===== config.mk =====
export PLATFORM = asap7
export DESIGN_NAME = uart_rx_fifo1
export DESIGN_NICKNAME = d
export VERILOG_FILES = /design/src/rtl/uart_rx_fifo1.sv
export SDC_FILE = /design/constraint.sdc
export NUM_CORES = 1
export LEC_CHECK = 0
export BUFFER_PORTS_ARGS = -buffer_cell BUFx2_ASAP7_75t_R
export CAP_MARGIN = 10
export CORE_MARGIN = 2
export CORE_UTILIZATION = 45
export CORNER = BC
export DETAILED_ROUTE_END_ITERATION = 8
export GPL_ROUTABILITY_DRIVEN = 0
export SYNTH_ARGS = -nofsm -noshare
export SYNTH_HDL_FRONTEND = slang
export SYNTH_SLANG_ARGS = --single-unit

===== constraint.sdc =====
# times in ps, capacitances in fF
create_clock -name clock -period 490 [get_ports clock]
set_clock_uncertainty 5 [all_clocks]
set_input_delay 24.5 -clock clock [delete_from_list [all_inputs] [get_ports clock]]
set_output_delay 24.5 -clock clock [all_outputs]
set_load 0.5 [all_outputs]

===== src/rtl/uart_rx_fifo1.sv =====
// uart_rx_fifo1: 8N1 UART receiver with a one-entry valid/ready holding register.
// The rx line is synchronized through two flops. A down-counter is reloaded at
// each bit so that the line is sampled at the midpoint of every bit.
// Ports:
//   clock      system clock
//   reset      asynchronous, active-high reset
//   rx         asynchronous serial line, idles high
//   data       received byte, meaningful while valid=1
//   valid      holding register contains an unconsumed byte
//   ready      consumer takes data when valid && ready at a rising edge
//   frame_err  one-cycle pulse: stop bit sampled low
//   overrun    one-cycle pulse: completed byte dropped, holding register full
module uart_rx_fifo1 #(
  parameter int CLK_DIV = 104
) (
  input  logic       clock,
  input  logic       reset,
  input  logic       rx,
  output logic [7:0] data,
  output logic       valid,
  input  logic       ready,
  output logic       frame_err,
  output logic       overrun
);

  localparam int              CW   = $clog2(CLK_DIV);
  localparam logic [CW-1:0]   FULL = CW'(CLK_DIV - 1);
  localparam logic [CW-1:0]   HALF = CW'(CLK_DIV / 2 - 1);

  typedef enum logic [2:0] {WAIT_HIGH, IDLE, START, DATA, STOP} state_t;

  state_t        r_state;
  logic [CW-1:0] r_cnt;
  logic [2:0]    r_bit_cnt;
  logic [7:0]    r_shift;
  logic          r_sync1, r_sync2;
  logic          w_rx_s;
  logic          w_tick;

  // Synchronizer resets to the idle level so the line looks idle right after reset.
  always_ff @(posedge clock or posedge reset) begin
    if (reset) begin
      r_sync1 <= 1'b1;
      r_sync2 <= 1'b1;
    end else begin
      r_sync1 <= rx;
      r_sync2 <= r_sync1;
    end
  end

  assign w_rx_s = r_sync2;
  assign w_tick = (r_cnt == '0);

  always_ff @(posedge clock or posedge reset) begin
    if (reset) begin
      r_state   <= WAIT_HIGH;
      r_cnt     <= '0;
      r_bit_cnt <= '0;
      r_shift   <= '0;
      data      <= '0;
      valid     <= 1'b0;
      frame_err <= 1'b0;
      overrun   <= 1'b0;
    end else begin
      frame_err <= 1'b0;
      overrun   <= 1'b0;

      // Consumption; a delivery later in this block overrides it.
      if (valid && ready) valid <= 1'b0;

      // Free-running decrement while framing; reloads below take priority.
      if (r_state != IDLE && r_state != WAIT_HIGH) r_cnt <= r_cnt - CW'(1);

      case (r_state)
        WAIT_HIGH: if (w_rx_s) r_state <= IDLE;
        IDLE: begin
          if (!w_rx_s) begin
            r_cnt   <= HALF;
            r_state <= START;
          end
        end
        START: begin
          if (w_tick) begin
            if (w_rx_s) begin
              r_state <= IDLE;            // glitch, not a real start bit
            end else begin
              r_cnt     <= FULL;
              r_bit_cnt <= '0;
              r_state   <= DATA;
            end
          end
        end
        DATA: begin
          if (w_tick) begin
            r_shift <= {w_rx_s, r_shift[7:1]}; // LSB arrives first
            r_cnt   <= FULL;
            if (r_bit_cnt == 3'd7) r_state <= STOP;
            else                   r_bit_cnt <= r_bit_cnt + 3'd1;
          end
        end
        STOP: begin
          if (w_tick) begin
            if (w_rx_s) begin
              // Re-arm at mid stop bit so back-to-back frames are not missed.
              r_state <= IDLE;
              if (!valid || ready) begin
                data  <= r_shift;
                valid <= 1'b1;
              end else begin
                overrun <= 1'b1;
              end
            end else begin
              frame_err <= 1'b1;
              r_state   <= WAIT_HIGH;
            end
          end
        end
        default: r_state <= WAIT_HIGH;
      endcase
    end
  end

endmodule

==> reports/results.ini, run 1 <==
[critical_path]
cp_slowest_stage_delay_ps = 70
cp-end-kind = register
r2r-start = r_state[1]$_DFFE_PP0P_
ff2ff_path_depth = 4
critical_path.cell_chain = INVx4 -> OR4x1 -> NOR3x2 -> OA21x2
r2r-end = data[4]$_DFFE_PP0P_
r2r_slack_ps = 291
crit_fanout = 10
cp_slowest_cell = DFFASRHQNx1
criticalPathCategory = reg -> reg
cp.arrival_ps = 220
crit_required_ps = 511
worst_setup_path_start_kind = register

[floorplanning]
num_rows = 27
chipHeight_um = 11.57
core_um2 = 54.72
start_util_pct = 47.19
dieArea_um2 = 134.0
die_w_um = 11.57
io-pin-count = 15

[synth]
yosys_warnings = 1
async_flop_share_pct = 100.0
syn_avg_cell_area_um2 = 0.1546
synthTopCellsByArea = DFFASRHQNx1 (50%), OA21x2 (6.3%), AO21x1 (4.7%)
ys_seq_area_share_pct = 49.92
synth_top_area_share_pct = 49.92
ys_ff_latch = 34
synthCells = 167
ys.flop_type = DFFASRHQNx1
synth_area_um2 = 25.82
synth_top_cell_by_area = DFFASRHQNx1
ys_types = 36

[drt]
routed_wl_um = 439
wl_m2_um = 186
viasPerCell = 6.228
m4_wirelength_um = 37
wl_m3_um = 206
route.detailed.drc = 0
via_count = 1694
drt_first_iter_violations = 38
drtAntennaViolNets = 0
drtPass1Iterations = 4
wl_per_cell_um = 1.614

[min_path]
hp-start = ready
hold_depth = 4
hold_end = valid$_DFF_PP0_
hp-class = in -> reg

[clock_network]
cts_resized = 0
cts_buffer_depth = 2
numCtsBuffers = 5
worstSkewPairLatency_ps = 38
h-tree-depth = 2
cts_tree = done
cts_sinks = 34
ctsRootBufferMaster = BUFx2
cts.clk_slew.worst_paths_ps = 24

[sta]
fin_ws_ps = 290.7
slew_viol_final = 0
max_freq_mhz = 5017
post-route-min-period_ps = 199.3
fin_crit_sh_pct = 40.68
setup_violations = 0
rsz0062_at_grt = no
slew_headroom_pct = 34.04
worst_pin_slew_ps = 211.1
finalSetupTns_ps = 0
hold_viol = 0

[power_and_ir_drop]
power_w = 0.0003413
powerDensity_nw_per_um2 = 11510
peakVddDrop_v = 0.001761
p_leak_nw = 13.93

[cells_and_area]
fin_area_um2 = 29.66
n_antenna_cell = 0
nets = 221
final_cell_mix = DFFASRHQNx1 (34), TIEHIx1 (34), BUFx2 (26), INVx1 (25), OA21x2 (16)
fill_cells = 314
drive_gt1_share_pct = 32.11
areaGrowthSynthToFinish_pct = 14.85

[grt]
grt_pass1_vias = 1535
grt_max_degree = 35
grt_overflow = 0
track_usage_pct = 4.109
grt_first_pass_wirelength_um = 733

[job]
drv_cap = 0

[outcome]
outcome = finished, final reports clean

[place]
dp_hpwl_um = 314.3
dpl_cell_area_um2 = 28.71
portBuffers = 14
preCtsSetupSlack_ps = 293.9

[logic make-up after synthesis]
logic type	Yosys count	share of synthesized area, %
and+or+nand+nor	49	19.93
xor gates and xnor gates	6	3.783
other	1	0.1694
buffers and inverters	36	9.317
DFF	34	49.92
AOI/OAI and AO/OA	41	16.88
[stage by stage]
stage	cells	utilization (%)	hold WS (ps)
finish	272	54.20	7.888
detailed placement	259	52.46	20.67
CTS	271	54.06	0.5082
global placement	259	52.46	20.84
floorplan	200	-	9.528
global route	272	54.20	5.913
[synth_stat cells, types with 2 or more instances]
master	number
DFFASRHQNx1	34
OA21x2	16
AOI21x1	3
BUFx6f	4
AOI211x1	2
NAND2x1	2
OAI22x1	2
AND4x2	4
OR4x1	10
XNOR2x2	3
AO21x1	14
BUFx2	3
AND3x1	4
XOR2x2	2
NOR2x1	5
AND2x2	4
AND4x1	3
NAND2x2	3
OR3x1	3
INVx1	25
AND5x1	3
OR2x2	4
[worst max path at each step]
stage / cells past startpoint / startpoint / slack, ps / to
after CTS: 4 / r_state[1]$_DFFE_PP0P_ / 292 / data[4]$_DFFE_PP0P_
final: 4 / r_state[1]$_DFFE_PP0P_ / 291 / data[4]$_DFFE_PP0P_
after global placement: 4 / r_state[1]$_DFFE_PP0P_ / 299 / data[1]$_DFFE_PP0P_
after detailed placement: 4 / r_state[1]$_DFFE_PP0P_ / 294 / data[4]$_DFFE_PP0P_
after global routing: 4 / r_state[1]$_DFFE_PP0P_ / 285 / data[4]$_DFFE_PP0P_
after floorplan: 5 / r_cnt[1]$_DFF_PP0_ / 314 / r_shift[0]$_DFFE_PP0P_
[where the power goes]
part	leakage (nW)	switching [W]	internal (W)
clock network	0.353	0.0000351	0.0000200
logic	9.69	0.0000594	0.0000748
registers	3.89	0.0000242	0.000128
[state kept, by name, summed over array words and instances (netlist names)]
register	count
data	8
r_shift	8
r_cnt	7
r_bit_cnt	3
r_state	3
frame_err	1
overrun	1
r_sync1	1
r_sync2	1
valid	1
[critical path, delay by kind of cell, from the launching register on]
kind / cells / cell delay [ps]
simple gates: 2 / 75
flops: 1 / 70
compound gates: 1 / 21
buf+inv: 1 / 13
[repair_timing]
action / in CTS / in global routing
setup buffers: 0 / 0
hold buffers: 4 / 1
hold endpoints to repair: 2 / 1
[routing by layer]
metal	share of wire, %	GRT usage, %	vias to the layer above
M1	-	-	628
M2	42	9.739	966
M3	47	7.413	86
M4	8.4	1.860	14
M5	2.1	1.152	0
M6	0	0	0
M7	0	0	-
[area by class of cell]
class | count | area, µm² | share of cell area, %
Tie cell | 34 | 1.487 | 5.015
Inverter | 27 | 1.254 | 4.228
Sequential cell | 34 | 12.89 | 43.46
Timing Repair Buffer | 19 | 1.385 | 4.671
Clock buffer | 7 | 0.5103 | 1.721
Clock inverter | 1 | 0.07290 | 0.2458
Multi-Input combinational cell | 96 | 10.48 | 35.35
Tap cell | 54 | 1.575 | 5.310
Note: power is estimated with default switching activity, not from simulation.
==> run 2: changes to the inputs <==
--- a/config.mk
+++ b/config.mk
@@ -12,6 +12,7 @@
 export CORNER = BC
 export DETAILED_ROUTE_END_ITERATION = 8
 export GPL_ROUTABILITY_DRIVEN = 0
+export PLACE_DENSITY = 0.67
 export SYNTH_ARGS = -nofsm -noshare
 export SYNTH_HDL_FRONTEND = slang
 export SYNTH_SLANG_ARGS = --single-unit
==> constraint.sdc (replaced) <==
# times in ps, capacitances in fF
create_clock -name clock -period 168 [get_ports clock]
set_clock_uncertainty 5 [all_clocks]
set_input_delay 8.4 -clock clock [delete_from_list [all_inputs] [get_ports clock]]
set_output_delay 8.4 -clock clock [all_outputs]
set_load 0.5 [all_outputs]
==> reports/results.ini, run 2 (synthesis gave the netlist of run 1 again) <==
[outcome]
outcome = finished with violations
violations = setup timing

[grt]
grt_max_degree = 22
grt_pass1_vias = 1603
grt_first_pass_wirelength_um = 743
grt_overflow = 0
track_usage_pct = 4.149

[power_and_ir_drop]
power_w = 0.001070
clockPowerShare_pct = 15.7
powerDensity_nw_per_um2 = 32610
switchingPower_w = 0.0003712
p_int_w = 0.0006986
power_frac_seq_pct = 38.7
peakVddDrop_v = 0.006354
p_leak_nw = 18.00
p_comb_share_pct = 45.6
switching_share_pct = 34.69

[sta]
fin_ws_ps = -1.661
slew_viol_final = 0
worst_pin_slew_ps = 91.88
rsz0062_at_grt = yes
fin_crit_sh_pct = 101.0
hold_viol = 0
timing.hold.ws_ps = 3.911
max_freq_mhz = 5894
finalSetupTns_ps = -1.661
setup_violations = 1
post-route-min-period_ps = 169.7
slew_headroom_pct = 71.29

[cells_and_area]
fill_cells = 319
areaGrowthSynthToFinish_pct = 27.05
fin_area_um2 = 32.81
drive_gt1_share_pct = 41.13
largestRegisters = data: 8 flops, r_shift: 8 flops, r_cnt: 7 flops
final_cell_mix = DFFASRHQNx1 (34), TIEHIx1 (34), BUFx2 (29), INVx1 (25), BUFx3 (20)
nets = 251
final_cells = 302
n_antenna_cell = 0

[floorplanning]
num_rows = 27
start_util_pct = 47.19
core_um2 = 54.72
die_w_um = 11.57
io-pin-count = 15
chipHeight_um = 11.57
dieArea_um2 = 134.0

[place]
portBuffers = 14
dpl_cell_area_um2 = 30.14
dp_hpwl_um = 306.8
dpl.cell_count = 274

[clock_network]
cts_sinks = 34
worstSkewPairLatency_ps = 39
h-tree-depth = 2
cts_buffer_depth = 2
cts_tree = done
numCtsBuffers = 5
ctsRootBufferMaster = BUFx2
cts.clk_slew.worst_paths_ps = 27

[drt]
drtAntennaViolNets = 0
via_count = 1741
drtPass1Iterations = 3
drt_first_iter_violations = 46
route.detailed.drc = 0
wl_per_cell_um = 1.440
viasPerCell = 5.765
routed_wl_um = 435

[critical_path]
criticalPathCategory = reg -> reg
crit_required_ps = 192
r2r-end = r_cnt[5]$_DFF_PP0_
r2r-start = r_state[1]$_DFFE_PP0P_
cp-end-kind = register
r2r_slack_ps = -2
crit_fanout = 5
critPathLaunch = r_state[1]$_DFFE_PP0P_
worst_setup_path_start_kind = register
ff2ff_path_depth = 5
cp.arrival_ps = 193

[min_path]
hp-class = in -> async

[job]
drv_cap = 0

run 2: changes by cell type in the layout (fill, tap and decap cells not counted), sizes merged:
cell / change
BUF: +28
INV: +2
run 2: how the worst max path moves through the flow:
| stage | endpoint | slack, ps | depth (start not counted) |
|---|---|---|---|
| after floorplan | r_shift[0]$_DFFE_PP0P_ | -6 | 5 |
| after CTS | r_cnt[4]$_DFF_PP0_ | -3 | 5 |
| final | r_cnt[5]$_DFF_PP0_ | -2 | 5 |
| after detailed placement | data[0]$_DFFE_PP0P_ | -0.2 | 5 |
| after global placement | data[2]$_DFFE_PP0P_ | -0.02 | 5 |
| after global routing | r_cnt[5]$_DFF_PP0_ | -6 | 5 |
run 2: what timing repair did:
item                                   in CTS  in global routing
pin swaps                                  14                 12
hold buffers                               10                  0
setup buffers                               6                  4
setup endpoints to repair                  19                 23
endpoints found under the hold margin      16                  0
resized for setup                           4                  3
run 2: worst max-delay path: stages (launching register included):
cell         delay, ps
DFFASRHQNx1         56
BUFx3               21
NAND2x2             12
AND4x2              30
XNOR2x2             22
OR2x2               13
run 2: per-layer routing:
layer	wire, µm	share of wire (%)	global-route usage, %	up-vias
M1	-	-	-	688
M2	190	44	9.513	964
M3	199	46	7.729	75
M4	36	8.3	1.741	14
M5	9	2.1	1.334	0
M6	0	0	0	0
M7	0	0	0	-
run 2: final cells by class:
type                            count  area [µm²]  area share (%)
Clock buffer                        5      0.3645           1.111
Clock inverter                      3      0.2479          0.7556
Inverter                           27       1.254           3.822
Multi-Input combinational cell     96       10.76           32.80
Sequential cell                    34       12.89           39.29
Tap cell                           54       1.575           4.800
Tie cell                           34       1.487           4.533
Timing Repair Buffer               49       4.228           12.89
run 2: per-stage QoR:
step	util (%)	worst slack, ps
floorplan	-	-6.072
global placement	55.08	-0.01590
detailed placement	55.08	-0.2478
CTS	58.91	-3.179
global route	59.95	-5.741
finish	59.95	-1.661
run 2: power by group through the flow:
stage / Combinational [W] / Clock [W] / Sequential, W
detailed placement: 0.000455 / 0 / 0.000425
CTS: 0.000472 / 0.000172 / 0.000415
floorplan: 0.000378 / 0 / 0.000433
finish: 0.000488 / 0.000168 / 0.000414
global route: 0.000510 / 0.000181 / 0.000420
global placement: 0.000453 / 0 / 0.000424
==> run 3: changes to the inputs <==
--- a/config.mk
+++ b/config.mk
@@ -13,6 +13,7 @@
 export DETAILED_ROUTE_END_ITERATION = 8
 export GPL_ROUTABILITY_DRIVEN = 0
 export PLACE_DENSITY = 0.67
+export REMOVE_ABC_BUFFERS = 1
 export SYNTH_ARGS = -nofsm -noshare
 export SYNTH_HDL_FRONTEND = slang
 export SYNTH_SLANG_ARGS = --single-unit
==> reports/results.ini, run 3 (synthesis gave the netlist of run 1 again) <==
[outcome]
outcome = finished with violations
violations = setup timing

[drt]
m4_wirelength_um = 41
drt_first_iter_violations = 38
wl_per_cell_um = 1.517
viasPerCell = 5.725
routed_wl_um = 458
wl_m3_um = 216
via_count = 1729
wl_m2_um = 193
drtPass1Iterations = 3
route.detailed.drc = 0
drtAntennaViolNets = 0

[critical_path]
crit_fanout = 18
cp-end-kind = register
cp.arrival_ps = 187
crit_required_ps = 187
worst_setup_path_start_kind = register
criticalPathCategory = reg -> reg

[floorplanning]
start_util_pct = 47.19
die_w_um = 11.57
core_um2 = 54.72
io-pin-count = 15
num_rows = 27
chipHeight_um = 11.57
dieArea_um2 = 134.0

[cells_and_area]
largestRegisters = data: 8 flops, r_shift: 8 flops, r_cnt: 7 flops
nets = 253
final_cell_mix = DFFASRHQNx1 (34), TIEHIx1 (34), BUFx2 (28), INVx1 (25), BUFx3 (22)
n_antenna_cell = 0
fin_area_um2 = 32.92
areaGrowthSynthToFinish_pct = 27.50
drive_gt1_share_pct = 41.13
final_cells = 302
fill_cells = 295

[place]
portBuffers = 14
dpl_cell_area_um2 = 30.40
dpl.cell_count = 277
preCtsSetupSlack_ps = -1.987
dp_hpwl_um = 331.7

[sta]
fin_crit_sh_pct = 100.3
setup_violations = 1
max_freq_mhz = 5933
slew_viol_final = 0
slew_headroom_pct = 76.89
fin_ws_ps = -0.5557
post-route-min-period_ps = 168.6
finalSetupTns_ps = -0.5557
rsz0062_at_grt = yes
worst_pin_slew_ps = 73.96
hold_viol = 0

[grt]
grt_max_degree = 18
grt_pass1_vias = 1615
grt_first_pass_wirelength_um = 754
track_usage_pct = 4.253
grt_overflow = 0

[clock_network]
cts_buffer_depth = 2
numCtsBuffers = 5
cts_sinks = 34
cts_tree = done
h-tree-depth = 2
ctsRootBufferMaster = BUFx2
worstSkewPairLatency_ps = 36
cts.clk_slew.worst_paths_ps = 21

[min_path]
hp-class = in -> async

[power_and_ir_drop]
p_leak_nw = 18.31
power_w = 0.001066
powerDensity_nw_per_um2 = 32390
peakVddDrop_v = 0.005627

[job]
drv_cap = 0

## run 3: cell count changes in the layout (fill, tap and decap cells not counted), sizes merged
cell	before	now
INV	30	27
BUF	54	56
NAND2	5	6
## run 3: power by group
group          leakage (nW)  internal, W  switching, W  total [W]
clock                 0.370    0.0000669     0.0000923   0.000159
combinational          14.0     0.000275      0.000215   0.000490
sequential             3.89     0.000372     0.0000447   0.000417
total                  18.3     0.000714      0.000352    0.00107
## run 3: cell type report
type / instances / area [µm²] / area share (%)
timing repair buffer: 50 / 4.330 / 13.15
multi-input combinational: 97 / 10.85 / 32.95
inverter: 27 / 1.254 / 3.809
tie: 34 / 1.487 / 4.517
sequential: 34 / 12.89 / 39.15
tap: 54 / 1.575 / 4.783
clock buffer: 6 / 0.5395 / 1.639
## run 3: timing repair
item                                    in CTS  in global routing
endpoints found under the setup margin      15                 26
setup buffers                                2                  7
hold buffers                                 9                  0
pin swaps                                    0                 19
cloned                                       0                  1
hold endpoints to repair                    12                  0
gates resized for setup                      0                  9
## run 3: worst paths after layout
path | startpoint | to | slack [ps] | cells after the start
setup / recovery | r_cnt[3]$_DFF_PP0_ | r_state[0]$_DFFE_PP0P_ | -0.6 | 4
max in group asynchronous | reset | r_shift[0]$_DFFE_PP0P_ | 101 | 5
hold reg to reg | r_sync1$_DFF_PP1_ | r_sync2$_DFF_PP1_ | 26 | 1
setup reg to reg | r_cnt[3]$_DFF_PP0_ | r_state[0]$_DFFE_PP0P_ | -0.6 | 4
hold / removal | reset | r_cnt[3]$_DFF_PP0_ | 4 | 4
min in group clock | ready | valid$_DFF_PP0_ | 7 | 5
## run 3: stage by stage
stage	utilization [%]	hold WS (ps)
6_report	60.17	3.617
5_1_grt	60.17	5.105
4_1_cts	58.06	2.950
3_5_place_dp	55.56	4.556
3_3_place_gp	55.56	4.622
2_1_floorplan	-	-6.572
## run 3: worst max-delay path: stages, from the launching register on
cell,delay (ps)
DFFASRHQNx1,49
AND3x2,32
AND2x6,29
AO21x1,17
AO221x1,20
## run 3: layer usage
| layer | vias to the layer above | GRT usage, % | share of wire, % |
|---|---|---|---|
| M1 | 692 | - | - |
| M2 | 953 | 9.551 | 42 |
| M3 | 73 | 8.089 | 47 |
| M4 | 11 | 2.155 | 9.0 |
| M5 | 0 | 1.001 | 1.3 |
| M6 | 0 | 0 | 0 |
| M7 | - | 0 | 0 |
